File: config.mk
export PLATFORM = asap7
export DESIGN_NAME = mem_bus_arbiter
export DESIGN_NICKNAME = d
export VERILOG_FILES = /design/src/rtl/bus_pkg.sv /design/src/rtl/arb_pick.sv /design/src/rtl/mem_bus_arbiter.sv
export SDC_FILE = /design/constraint.sdc
export NUM_CORES = 1
export LEC_CHECK = 0
export ABC_CLOCK_PERIOD_IN_PS = 190
export BUFFER_PORTS_ARGS = -buffer_cell BUFx2_ASAP7_75t_R
export CAP_MARGIN = 20
export CELL_PAD_IN_SITES_DETAIL_PLACEMENT = 1
export CELL_PAD_IN_SITES_GLOBAL_PLACEMENT = 2
export CORE_MARGIN = 1
export CORE_UTILIZATION = 10
export CORNER = BC
export CTS_CLUSTER_DIAMETER = 8
export DETAILED_ROUTE_END_ITERATION = 10
export GPL_TIMING_DRIVEN = 0
export PLACE_DENSITY = 0.84
export RECOVER_POWER = 100
export SKIP_CTS_REPAIR_TIMING = 1
export SYNTH_ARGS = -nofsm -noshare
export SYNTH_HDL_FRONTEND = slang
export SYNTH_SLANG_ARGS = --single-unit
export TNS_END_PERCENT = 5
File: constraint.sdc
# times in ps, capacitances in fF
create_clock -name clk -period 190 [get_ports clk]
set_clock_uncertainty 20 [all_clocks]
set_input_delay 19 -clock clk [delete_from_list [all_inputs] [get_ports clk]]
set_output_delay 19 -clock clk [all_outputs]
set_load 10 [all_outputs]
File: src/rtl/bus_pkg.sv
// rtl/bus_pkg.sv - shared owner and transfer-width encodings for the memory bus arbiter
package bus_pkg;

    typedef enum logic [1:0] {
        OWN_NONE = 2'd0,
        OWN_CPU  = 2'd1,
        OWN_DMA  = 2'd2
    } owner_t;

    localparam logic [1:0] W_BYTE = 2'd0;
    localparam logic [1:0] W_HALF = 2'd1;
    localparam logic [1:0] W_WORD = 2'd2;

    localparam int STARVE_W = 8;

    // Saturating run-length increment; the counter never passes the DMA run limit.
    function automatic logic [STARVE_W-1:0] sat_inc(input logic [STARVE_W-1:0] cnt,
                                                    input logic [STARVE_W-1:0] limit);
        return (cnt < limit) ? cnt + 8'd1 : limit;
    endfunction

endpackage

File: src/rtl/arb_pick.sv
// rtl/arb_pick.sv - combinational winner selection between CPU and DMA for an idle bus
module arb_pick
    import bus_pkg::*;
#(
    parameter int DMA_MAX_RUN = 4
) (
    input  logic                cpu_req,
    input  logic                dma_req,
    input  logic [STARVE_W-1:0] starve_cnt,
    output owner_t              winner
);

    localparam logic [STARVE_W-1:0] MAX_RUN = STARVE_W'(DMA_MAX_RUN);

    // DMA has priority until it has completed MAX_RUN transfers with the CPU waiting.
    always_comb begin
        winner = OWN_NONE;
        if (dma_req && (starve_cnt < MAX_RUN)) begin
            winner = OWN_DMA;
        end else if (cpu_req) begin
            winner = OWN_CPU;
        end else if (dma_req) begin
            winner = OWN_DMA;
        end
    end

endmodule

File: src/rtl/mem_bus_arbiter.sv
// rtl/mem_bus_arbiter.sv - shares the system memory bus between the CPU and the DMA engine
module mem_bus_arbiter
    import bus_pkg::*;
#(
    parameter int DMA_MAX_RUN = 4
) (
    input  logic        clk,
    input  logic        rstn,

    input  logic [31:0] cpu_addr,
    input  logic [31:0] cpu_wdata,
    input  logic [1:0]  cpu_width,
    input  logic        cpu_read,
    input  logic        cpu_write,
    output logic [31:0] cpu_rdata,
    output logic        cpu_ok,

    input  logic [31:0] dma_addr,
    input  logic [31:0] dma_wdata,
    input  logic [1:0]  dma_width,
    input  logic        dma_read,
    input  logic        dma_write,
    output logic [31:0] dma_rdata,
    output logic        dma_ok,

    output logic [31:0] mem_addr,
    output logic [31:0] mem_wdata,
    output logic [1:0]  mem_width,
    output logic        mem_read,
    output logic        mem_write,
    input  logic [31:0] mem_rdata,
    input  logic        mem_ok,

    output logic [1:0]  owner
);

    localparam logic [STARVE_W-1:0] MAX_RUN = STARVE_W'(DMA_MAX_RUN);

    owner_t              state;
    owner_t              winner;
    owner_t              sel;
    logic [STARVE_W-1:0] starve_cnt;
    logic                cpu_req;
    logic                dma_req;

    assign cpu_req = cpu_read | cpu_write;
    assign dma_req = dma_read | dma_write;
    assign owner   = state;

    arb_pick #(
        .DMA_MAX_RUN (DMA_MAX_RUN)
    ) u_arb_pick (
        .cpu_req    (cpu_req),
        .dma_req    (dma_req),
        .starve_cnt (starve_cnt),
        .winner     (winner)
    );

    // An idle bus forwards the arbitration winner in the same cycle; reset blanks everything.
    always_comb begin
        sel = OWN_NONE;
        if (rstn) begin
            sel = (state == OWN_NONE) ? winner : state;
        end
    end

    always_comb begin
        mem_addr  = 32'd0;
        mem_wdata = 32'd0;
        mem_width = W_BYTE;
        mem_read  = 1'b0;
        mem_write = 1'b0;
        case (sel)
            OWN_CPU: begin
                mem_addr  = cpu_addr;
                mem_wdata = cpu_wdata;
                mem_width = cpu_width;
                mem_read  = cpu_read;
                mem_write = cpu_write & ~cpu_read;
            end
            OWN_DMA: begin
                mem_addr  = dma_addr;
                mem_wdata = dma_wdata;
                mem_width = dma_width;
                mem_read  = dma_read;
                mem_write = dma_write & ~dma_read;
            end
            default: ;
        endcase
    end

    assign cpu_ok    = mem_ok && (sel == OWN_CPU);
    assign dma_ok    = mem_ok && (sel == OWN_DMA);
    assign cpu_rdata = mem_rdata;
    assign dma_rdata = mem_rdata;

    always_ff @(posedge clk or negedge rstn) begin
        if (!rstn) begin
            state <= OWN_NONE;
        end else begin
            case (state)
                OWN_NONE: begin
                    if (winner != OWN_NONE && !mem_ok) begin
                        state <= winner;
                    end
                end
                OWN_CPU, OWN_DMA: begin
                    if (mem_ok) begin
                        state <= OWN_NONE;
                    end
                end
                default: state <= OWN_NONE;
            endcase
        end
    end

    always_ff @(posedge clk or negedge rstn) begin
        if (!rstn) begin
            starve_cnt <= '0;
        end else if (cpu_ok) begin
            starve_cnt <= '0;
        end else if (dma_ok && cpu_req) begin
            starve_cnt <= sat_inc(starve_cnt, MAX_RUN);
        end else if (state == OWN_NONE && !cpu_req) begin
            starve_cnt <= '0;
        end
    end

endmodule

# Word level (Yosys, flattened, before mapping)
# Cells that the tools add are included.
[totals] output_inout_bits=136 elab_cells=46 in_bits=171 register_bits=10
[classes] n_addsub=1 n_eq_ne=6 n_mux=17 n_reduce_logical=13 bitwise=6 magnitude_cmp=1
[ops] op="$pmux W32 S2" count=2
[ops] op="$mux W8" count=4
[ops] op="$mux W2" count=7
[ops] op="$add A8 B1 Y8 const B" count=1
[ops] op="$lt A8 B3 Y1 const B" count=1
[ops] op="$pmux W2 S2" count=2
[ops] op="$logic_and A1 B1 Y1" count=6
[ops] op="$eq A2 B1 Y1 const B" count=2
[ops] op="$eq A2 B2 Y1 const B" count=2
[ops] op="$ne A2 B2 Y1 const B" count=2
[ops] op="$pmux W1 S2" count=2
[ops] op="$reduce_bool A3 Y1" count=1
[ops] op="$and A1 B1 Y1" count=2
[ops] op="$logic_not A1 Y1" count=2
[ops] op="$logic_not A2 Y1" count=1
[ops] op="$not A1 Y1" count=2
[ops] op="$or A1 B1 Y1" count=2
[ops] op="$reduce_and A2 Y1" count=1
[ops] op="$reduce_bool A2 Y1" count=1
[ops] op="$reduce_or A2 Y1" count=1

# Logic depth before layout (Yosys ltp)
# Gate-level depths: netlist of run 1.
[depth] depth_word=11 mapped_depth=7 depth_no_buf=4

# Cells and area by module
# From an unflattened synthesis of run 1, not the netlist that was laid out.
[unflattened] hier_cells=191 hier_area_um2=20.354
[by_module_without_submodules] mod="mem_bus_arbiter" cells_per_inst=186 area_per_inst_um2=19.902 instances=1 seq_area_each_um2=1.895
[by_module_without_submodules] mod="arb_pick" cells_per_inst=5 area_per_inst_um2=0.452 instances=1 seq_area_each_um2=0.000

# Least setup slack after synthesis of run 1
# Ideal clock, no wire load.
[synth_path] path_kind="register to output" startpoint="register state[1], in the netlist owner[1]" endpoint="output mem_addr[22]" arrival_time_ps=197.6 slack_ps=-46.6 t_required_ps=151.0 stages_incl_launch_ff=6 path_buffers=2 cell_sequence="DFFASRHQNx1 -> INVx2 -> OA211x2 -> BUFx2 -> BUFx2 -> AO32x1"
[synth_between] elab_chain_len=5 elab_cells_between_ends=6 cone_classes="2 x eq/ne; 3 x mux; 1 x reduce/logical"
[synth_rtl] element="start, declared" line="mem_bus_arbiter.sv:39" source="owner_t state;"
[synth_rtl] element="start signal, assigned" line="mem_bus_arbiter.sv:104" source="state <= winner;"
[synth_rtl] element="$logic_not A2 Y1" line="mem_bus_arbiter.sv:63" source="sel = (state == OWN_NONE) ? winner : state;"
[synth_rtl] element="$mux W2 (*)" line="mem_bus_arbiter.sv:63"
[synth_rtl] element="$mux W2 (*)" line="mem_bus_arbiter.sv:62" source="if (rstn) begin"
[synth_rtl] element="$eq A2 B2 Y1 or $eq A2 B1 Y1 (tied branches)" line="mem_bus_arbiter.sv:73" source="case (sel)"
[synth_rtl] element="$pmux W32 S2 (*)" line="mem_bus_arbiter.sv:73"
[synth_rtl] element="end, declared" line="mem_bus_arbiter.sv:26" source="output logic [31:0] mem_addr,"
# Every way passes the cells marked *; elsewhere a longest branch is shown, timed or not.

# Worst setup path after layout of run 1
[layout_path] startpoint="register starve_cnt[2]" endpoint="output mem_addr[16]"
[layout_between] elab_chain_len=7 elab_cells_between_ends=8 cone_classes="1 x order compare; 2 x eq/ne; 4 x mux; 1 x reduce/logical"
[layout_rtl] element="start, declared" line="mem_bus_arbiter.sv:42" source="logic [STARVE_W-1:0] starve_cnt;"
[layout_rtl] element="start signal, assigned" line="mem_bus_arbiter.sv:123" source="starve_cnt <= sat_inc(starve_cnt, MAX_RUN);"
[layout_rtl] element="$lt A8 B3 Y1 (*)" line="arb_pick.sv:18" source="if (dma_req && (starve_cnt < MAX_RUN)) begin"
[layout_rtl] element="$logic_and A1 B1 Y1 (*)" line="arb_pick.sv:18"
[layout_rtl] element="$mux W2 (*)" line="arb_pick.sv:18"
[layout_rtl] element="$mux W2 (*)" line="mem_bus_arbiter.sv:63"
[layout_rtl] element="$mux W2 (*)" line="mem_bus_arbiter.sv:62"
[layout_rtl] element="$eq A2 B2 Y1 or $eq A2 B1 Y1 (tied branches)" line="mem_bus_arbiter.sv:73"
[layout_rtl] element="$pmux W32 S2 (*)" line="mem_bus_arbiter.sv:73"
# Marked as above.

==> metrics, run 1 <==
GRT Residual Overflow 0; crit path cell chain BUFx6f -> OAI21x1 -> AND3x1 -> OA211x2 -> BUFx6f -> BUFx6f -> AO32x2 -> BUFx6f; 1st-iter DRT viols 25; RSZ-0062 raised after global routing true; Max Freq ~3700 MHz; internal power 324 µW; port bufs 274; top cell type's share of synthesized area 39.4%; area of the die 259 µm²; Final Hold Fails 0; Inserted Diodes 0; CP max stage cell DFFASRHQNx1; drt first pass iters 4; Vias around 3600; post-synthesis instance area 19.9 µm²; Die Wd 16.1 µm; Antenna Nets Post-Route 0; crit path buf inv count 4; maximum vdd drop 0.00314 V; violated checks setup timing; Synth Register Bits 5; CP Launch Type flop; vias in the first global route about 3600; Worst-Skew Late Latency 33 ps; io pins slightly above 300; gp weighted congestion roughly 0.56; Cell Rows 51; sequential fraction of design power 6.2%; Worst Hold Class input pin to asynchronous set/reset pin; CTS root buf BUFx4; Finished Layout Cells 591; grt M3 use 10.0%; Pwr Total 726 µW; critical path's top delay family compound AO/OA/AOI/OAI gates; Mapped Cells roughly 200; DR DRC count 0; clock share of power about 8.4%; kind of end point of the critical path output port; PnR worst setup slack -79.3 ps; CORE AREA 193 µm²; Setup TNS Final -5327 ps; Gate power share 85.4%; Crit path largest cell delay 41 ps; fin. max-slew vios 0; wire per inst about 2.3 µm; Worst Path Required roughly 150 ps; top cells by area, synth AO32x1, BUFx2, DFFASRHQNx1, BUFx6f, AND3x1; Clock Sinks 5; Fillers 1115; syn_area_per_cell ~0.10 µm²; register area share after synthesis 9.54%; starting density of the core around a tenth; crit path DAT 230 ps; final core occ 24.4%; htree depth 1; minimum clock period 269 ps; Leakage 0.0289 µW; power density over the cells approximately 15000 nW/µm²; Reg clk slew, reported paths 9 ps; P_sw 402 µW; synth warn 1; GR Util All Layers under 10%; largest net degree at the start of global routing 11; Max Cap Viol 0; CTS tree built; switching share of total power between 50% and 60%; final setup fails 71; CTS max path bufs 2; Yosys cell types 26; Total Wirelength 1.36 mm; Slew @ Worst Pin 44.9 ps; Synth area leader AO32x1; global-route M4 utilization 3.66%; Synth-to-Final Area Change 137%; via density per instance 6.16; post-DP HPWL 1.19 mm; most frequent CP cell BUFx6f; placed insts 577; total CTS buffers 3; grt M2 use 10.4%; status finished, violations left; die height roughly 16 µm; Most Crowded Layer GR M2; Multi-input gate area 12.2 µm²; Slew HR between 80% and 90%; reg2reg path depth 6; share of cells above drive strength 1 93.5%; sequential cell area 1.90 µm²; Crit path depth 8; crit path max fanout 7; fin crit share 142%; crit path kind flop to output port; Final nets 661; global-route wire length before repair 1.92 mm
[power groups by stage]
| stage | Sequential [µW] | Clock (µW) | Combinational, µW |
|---|---|---|---|
| 2_1_floorplan | 44.7 | 0 | 424 |
| 3_3_place_gp | 45.4 | 0 | 588 |
| 3_5_place_dp | 45.8 | 0 | 591 |
| 4_1_cts | 45.2 | 61.4 | 593 |
| 5_1_grt | 45.6 | 64.1 | 635 |
| 6_report | 44.9 | 60.9 | 620 |
[kinds of logic after synthesis]
family                 synth area share, %
other                                0.220
AO/OA/AOI/OAI                         46.3
AND/OR/NAND/NOR                       8.81
XOR/XNOR                             0.808
flip-flops                            9.54
buffers and inverters                 34.3
[path summary, 6_finish.rpt]
check,startpoint,to,slack (ps)
setup / recovery,starve_cnt[2],mem_addr[16],-79
hold reg to reg,owner[0],owner[1],29
max in group asynchronous,rstn,starve_cnt[2],138
setup reg to reg,owner[1],starve_cnt[1],-2
min in group clk,mem_ok,owner[0],1
hold / removal,rstn,owner[1],0.3
[worst min-delay path, cell delays in order]
cell	delay, ps
BUFx2	13
BUFx2	13
BUFx2	12
BUFx2	17
[placed cells by master, fill, tap and decap left out]
cell and instances:
NAND2x2 1, XOR2x2 1, BUFx2 325, OR3x2 1, NOR2x1 1, OR2x2 3
AO33x2 1, AND2x2 1, INVx1 4, OA21x2 1, AOI21x1 1, TIEHIx1 5
AND3x2 1, AO21x1 3, NAND2x1 2, INVx3 1, OAI22x1 2, OA211x2 3
OAI21x1 1, AND5x1 1, AND4x1 2, BUFx3 23, BUFx4 3, BUFx4f 2
AND2x4 1, BUFx12f 1, OR3x1 1, DFFASRHQNx1 5, OR4x1 1, AO32x2 67
BUFx6f 21, AND3x1 3
[Yosys cell counts]
master	n
AND4x1	2
OR2x2	3
OR4x1	1
AND5x1	1
AO33x2	1
XOR2x2	1
DFFASRHQNx1	5
TIEHIx1	1
BUFx2	83
BUFx3	1
AOI21x1	1
AND3x1	4
OAI21x1	1
AO32x1	67
OAI22x1	2
OA21x2	1
INVx1	4
OR3x2	1
AO21x1	3
OR3x1	1
BUFx6f	3
OA211x2	3
NAND2x1	3
AND2x2	2
INVx2	1
NOR2x1	1
[flip-flops by register name, indices dropped and copies added (netlist names)]
| register | flops |
|---|---|
| starve_cnt | 3 |
| owner | 2 |
[metrics by stage]
| step | instance area [µm²] | hold WS (ps) | setup slack (ps) |
|---|---|---|---|
| after detailed placement | 44.3 | 4.32 | -51.3 |
| after global placement | 44.3 | 4.36 | -50.0 |
| after floorplan | 21.4 | -17.9 | -33.6 |
| final | 47.1 | 0.293 | -79.3 |
| after global routing | 47.1 | 0.287 | -86.3 |
| after CTS | 44.7 | -36.7 | -87.8 |
[cell type report]
type | count | area share, %
plain buffers | 87 | 15.2
clock buffers | 4 | 0.804
inverters | 5 | 0.526
multi-input cells | 99 | 25.9
flip-flops and latches | 5 | 4.02
well taps | 102 | 6.31
tie cells | 5 | 0.464
repair buffers | 284 | 46.8
[metal layers]
metal | routed length, µm | vias to the layer above
M1 | - | 1312
M2 | 423 | 1774
M4 | 192 | 165
M6 | 0 | 0
M5 | 187 | 0
M3 | 552 | 392
M7 | 0 | -
(Power assumes the default switching activity.)
==> inputs of run 2 (changes only) <==
==> constraint.sdc (replaced) <==
# times in ps, capacitances in fF
create_clock -name clk -period 190 [get_ports clk]
set_clock_uncertainty 20 [all_clocks]
set_input_delay 38 -clock clk [delete_from_list [all_inputs] [get_ports clk]]
set_output_delay 38 -clock clk [all_outputs]
set_load 10 [all_outputs]
==> run 2 against run 1 <==
Compared with the run above:
- the flow still finishes with violations (setup timing)
- clock power about the same
- global-route usage unchanged
- fmax down 6.6%
- sequential power about the same
- die area unchanged
- sequential cell count unchanged
- clock-buffer cell count unchanged
- design area down 0.25%
- hold slack better by 7.3 ps
- largest cell class unchanged
- largest power group unchanged
==> metrics, run 2 (same netlist as run 1, synthesis figures left out) <==
post-route design area 47.0 µm² (-0.25%); Crit path largest cell delay 41 ps (about the same); Reg clk slew, reported paths 9 ps (about the same); GR Util All Layers 5.67% (unchanged); Final nets 659 (-0.30%); kind of end point of the critical path output port; post-DP HPWL 1.19 mm (unchanged); crit path DAT 230 ps (about the same); fin. max-slew vios 0 (unchanged); largest net degree at the start of global routing 11 (unchanged); power density over the cells 15400 nW/µm² (+0.18%); Worst Path Required 132 ps (-19 ps); most frequent CP cell BUFx6f; via density per instance 6.13 (-0.60%); htree depth 1 (unchanged); wire per inst 2.30 µm (+0.27%); Inserted Diodes 0 (unchanged); global-route wire length before repair 1.92 mm (unchanged); CTS max path bufs 2 (unchanged); maximum vdd drop 0.00346 V (+10%); max reg flops 3 (unchanged); placed cell area 44.3 µm² (unchanged); total CTS buffers 3 (unchanged); fin crit share 152% (+10 points); CORE AREA 193 µm² (unchanged); CP max stage cell DFFASRHQNx1; most common cell after layout, fill and taps aside BUFx2; 1st-iter DRT viols 43 (+72%); CTS root buf BUFx4; crit path cell chain BUFx6f -> OAI21x1 -> AND3x1 -> OA211x2 -> BUFx6f -> BUFx6f -> AO32x2 -> BUFx6f; Worst-Skew Late Latency 33 ps (about the same); RSZ-0062 raised after global routing true; drt first pass iters 4 (unchanged); M3 wire len 550 µm (-0.36%); vias in the first global route 3620 (unchanged); Most flops, register starve_cnt; WL M4 195 µm (+1.6%); Fillers 1119 (+0.36%); PnR worst setup slack -98.4 ps (-19.1 ps); Max Freq 3470 MHz (-6.6%); crit path buf inv count 4 (unchanged); port bufs 274 (unchanged); DR DRC count 0 (unchanged); die height 16.1 µm (unchanged); Clock Sinks 5 (unchanged); starting density of the core 10.3% (unchanged); share of cells above drive strength 1 93.6% (+0.18 points); final setup fails 71 (unchanged); commonest non-fill, non-tap cells in the layout BUFx2, AO32x2, BUFx3; M2 WL 421 µm (-0.47%); Antenna Nets Post-Route 0 (unchanged); Max Cap Viol 0 (unchanged); crit path kind flop to output port; critical path's top delay family compound AO/OA/AOI/OAI gates; status finished, violations left; CTS tree built; CP Launch Type flop; highest routed layer M5; Slew @ Worst Pin 44.9 ps (+0.0133 ps); Die Wd 16.1 µm (unchanged); area of the die 259 µm² (unchanged); violated checks setup timing; Worst Hold Class input pin to asynchronous set/reset pin; Synth-to-Final Area Change 137%; gp weighted congestion 0.559 (unchanged); crit path max fanout 7 (unchanged); Total Wirelength 1.35 mm (about the same); Leakage 0.0288 µW (-0.17%); minimum clock period 288 ps (+19.1 ps); Final Hold Fails 0 (unchanged); Slew HR 86.0% (about the same); final core occ 24.3% (-0.060 points); GRT Residual Overflow 0 (unchanged); Vias 3609 (-0.93%); io pins 307 (unchanged); Cell Rows 51 (unchanged)
==> run 2: through the flow <==
stage / hold slack, ps / setup slack (ps) / power [µW] / instances / TNS (ps)
after floorplan: 1.10 / -52.6 / 469 / 201 / -3127
after global placement: 23.4 / -74.1 / 633 / 577 / -4671
after detailed placement: 23.3 / -75.4 / 637 / 577 / -4776
after CTS: -17.7 / -107 / 699 / 581 / -6990
after global routing: 7.77 / -105 / 744 / 589 / -7165
final: 7.56 / -98.4 / 726 / 589 / -6665
==> run 2: worst register-to-register path: stages, from the launching register on <==
cell and delay, ps:
DFFASRHQNx1 57, INVx3 13, OA211x2 25, BUFx6f 18
BUFx12f 18, AO21x1 17, OAI22x1 11
==> run 2: final timing paths <==
| check | slack [ps] | startpoint | to | depth (start not counted) |
|---|---|---|---|---|
| setup / recovery | -98 | starve_cnt[2] | mem_addr[13] | 8 |
| hold / removal | 8 | rstn | owner[1] | 3 |
| setup reg to reg | -2 | owner[1] | starve_cnt[1] | 6 |
| hold reg to reg | 32 | owner[0] | owner[1] | 1 |
| max in group asynchronous | 131 | rstn | starve_cnt[2] | 3 |
| min in group clk | 10 | mem_ok | owner[0] | 3 |
==> run 2: where the power goes <==
part	total (µW)	leakage [µW]	internal (µW)	switching, µW
sequential	45.1	0.000535	37.1	8.01
combinational	620	0.0280	243	377
clock	60.9	0.000272	44.1	16.8
==> run 2: routing by layer <==
layer / GRT usage [%] / up-vias
M4: 3.66 / 165
M3: 10.0 / 393
M1: - / 1308
M7: 0 / -
M6: 0 / 0
M2: 10.4 / 1743
M5: 4.10 / 0
==> run 2: layout make-up <==
type	count	area, µm²	share of cell area, %
Tap cell	102	2.97	6.33
Buffer	87	7.14	15.2
Clock buffer	4	0.379	0.806
Tie cell	5	0.219	0.465
Inverter	5	0.262	0.558
Timing Repair Buffer	282	21.9	46.6
Sequential cell	5	1.90	4.03
Multi-Input combinational cell	99	12.2	26.0
==> inputs of run 3 (changes only) <==
--- a/config.mk
+++ b/config.mk
@@ -13,6 +13,7 @@
 export CORE_MARGIN = 1
 export CORE_UTILIZATION = 10
 export CORNER = BC
+export CTS_BUF_LIST = BUFx16f_ASAP7_75t_R
 export CTS_CLUSTER_DIAMETER = 8
 export DETAILED_ROUTE_END_ITERATION = 10
 export GPL_TIMING_DRIVEN = 0
==> run 3 against run 2 <==
Compared with the run above:
- the run still ends with setup timing unresolved
- core utilization grew 0.28 points
- setup slack gained 7.7 ps
- global-route usage grew 0.061 points
- clock power grew to 2.9 times the previous value
- cell count shrank 0.17%
- hold slack lost 1.0 ps
- critical path depth shrank 1
- design area grew 1.1%
- combinational power is essentially flat
- non-clock buffer count shrank 1
- critical path type unchanged
- critical endpoint is now mem_addr[6]
- largest cell class unchanged
==> metrics, run 3 (same netlist as run 1, synthesis figures left out) <==
status finished, violations left; violated checks setup timing; io pins 307 (unchanged); Worst Hold Margin 6.55 ps (-1.02 ps); Antenna Nets Post-Route 0 (unchanged); CP Launch Type flop; Setup TNS Final -6106 ps (+560 ps); drt first pass iters 4 (unchanged); Cell Rows 51 (unchanged); maximum vdd drop 0.00653 V (+88%); CORE AREA 193 µm² (unchanged); area of the die 259 µm² (unchanged); total CTS buffers 3 (unchanged); final core occ 24.6% (+0.28 points); Slew @ Worst Pin 45.3 ps (+0.421 ps); Worst-Skew Late Latency 27 ps (-7 ps); GRT Residual Overflow 0 (unchanged); crit path DAT 223 ps (-8 ps); die height 16.1 µm (unchanged); crit path buf inv count 3 (-1); fin crit share 148% (-4.1 points); port bufs 274 (unchanged); Finished Layout Cells 588 (-0.17%); Final Hold Fails 0 (unchanged); fin. max-slew vios 0 (unchanged); Max Cap Viol 0 (unchanged); crit path cell chain BUFx6f -> OAI21x1 -> AND3x1 -> OA211x2 -> BUFx3 -> AO32x2 -> BUFx2; Worst Hold Class input pin to asynchronous set/reset pin; final setup fails 71 (unchanged); Leakage 0.0295 µW (+2.3%); wire per inst 2.31 µm (+0.69%); largest net degree at the start of global routing 11 (unchanged); via density per instance 6.15 (+0.39%); Post-Place Setup Slack -75.4 ps (unchanged); GR Util All Layers 5.73% (+0.061 points); crit path max fanout 10 (+3); htree depth 1 (unchanged); Crit path largest cell delay 40 ps (about the same); Die Wd 16.1 µm (unchanged); most common cell after layout, fill and taps aside BUFx2; Reg clk slew, reported paths 5 ps (-3 ps); share of cells above drive strength 1 93.4% (-0.22 points); 1st-iter DRT viols 43 (unchanged); Fillers 1114 (-0.45%); Worst Path Required 132 ps (about the same); Max Freq 3560 MHz (+2.7%); commonest non-fill, non-tap cells in the layout BUFx2, AO32x2, BUFx3; global-route wire length before repair 1.93 mm (+0.68%); starting density of the core 10.3% (unchanged); kind of end point of the critical path output port; max reg flops 3 (unchanged); post-DP HPWL 1.19 mm (unchanged); power density over the cells 17700 nW/µm² (+14%); RSZ-0062 raised after global routing true; Most flops, register starve_cnt; PnR worst setup slack -90.7 ps (+7.70 ps); CTS root buf BUFx16f; DR DRC count 0 (unchanged); crit path kind flop to output port; Total Wirelength 1.36 mm (+0.52%); gp weighted congestion 0.559 (unchanged); minimum clock period 281 ps (-7.70 ps); Vias 3617 (+0.22%); Clock Sinks 5 (unchanged); critical path's top delay family compound AO/OA/AOI/OAI gates; Final nets 658 (-0.15%); Slew HR 85.8% (-0.13 points); placed insts 577 (unchanged); Inserted Diodes 0 (unchanged); CTS max path bufs 2 (unchanged); vias in the first global route 3624 (+0.11%); CTS tree built; Synth-to-Final Area Change 139%; CP max stage cell DFFASRHQNx1
[run 3: worst paths after layout]
check / from / endpoint / slack, ps / depth (start not counted)
max: starve_cnt[2] / mem_addr[6] / -91 / 7
max reg2reg: owner[1] / starve_cnt[1] / -4 / 6
min in group clk: mem_ok / owner[0] / 16 / 3
min reg2reg: owner[0] / owner[1] / 31 / 1
min: rstn / starve_cnt[1] / 7 / 2
max in group asynchronous: rstn / owner[1] / 134 / 2
[run 3: layer usage]
| metal | GRT usage [%] | routed length [µm] |
|---|---|---|
| M7 | 0 | 0 |
| M6 | 0 | 0 |
| M5 | 4.19 | 187 |
| M4 | 3.66 | 192 |
| M3 | 10.2 | 556 |
| M2 | 10.5 | 423 |
[run 3: final cells by class]
| class | instances | area (µm²) | share of cell area (%) |
|---|---|---|---|
| Tap cell | 102 | 2.97 | 6.26 |
| Timing Repair Buffer | 281 | 21.8 | 45.9 |
| Clock inverter | 1 | 0.0437 | 0.0920 |
| Multi-Input combinational cell | 99 | 12.2 | 25.7 |
| Sequential cell | 5 | 1.90 | 3.99 |
| Inverter | 5 | 0.262 | 0.552 |
| Buffer | 87 | 7.14 | 15.0 |
| Tie cell | 5 | 0.219 | 0.460 |
| Clock buffer | 3 | 0.962 | 2.02 |
[run 3: power by group]
group          total (µW)  internal (µW)  switching, µW
combinational         620            242            378
clock                 174            144           30.1
sequential           45.2           37.2           7.97
total                 839            424            416
[run 3: stage by stage]
stage                     instance area, µm²  total power [µW]
after floorplan                         21.4               469
after global placement                  44.3               633
after detailed placement                44.3               637
after CTS                               45.3               814
after global routing                    47.5               860
final                                   47.5               839
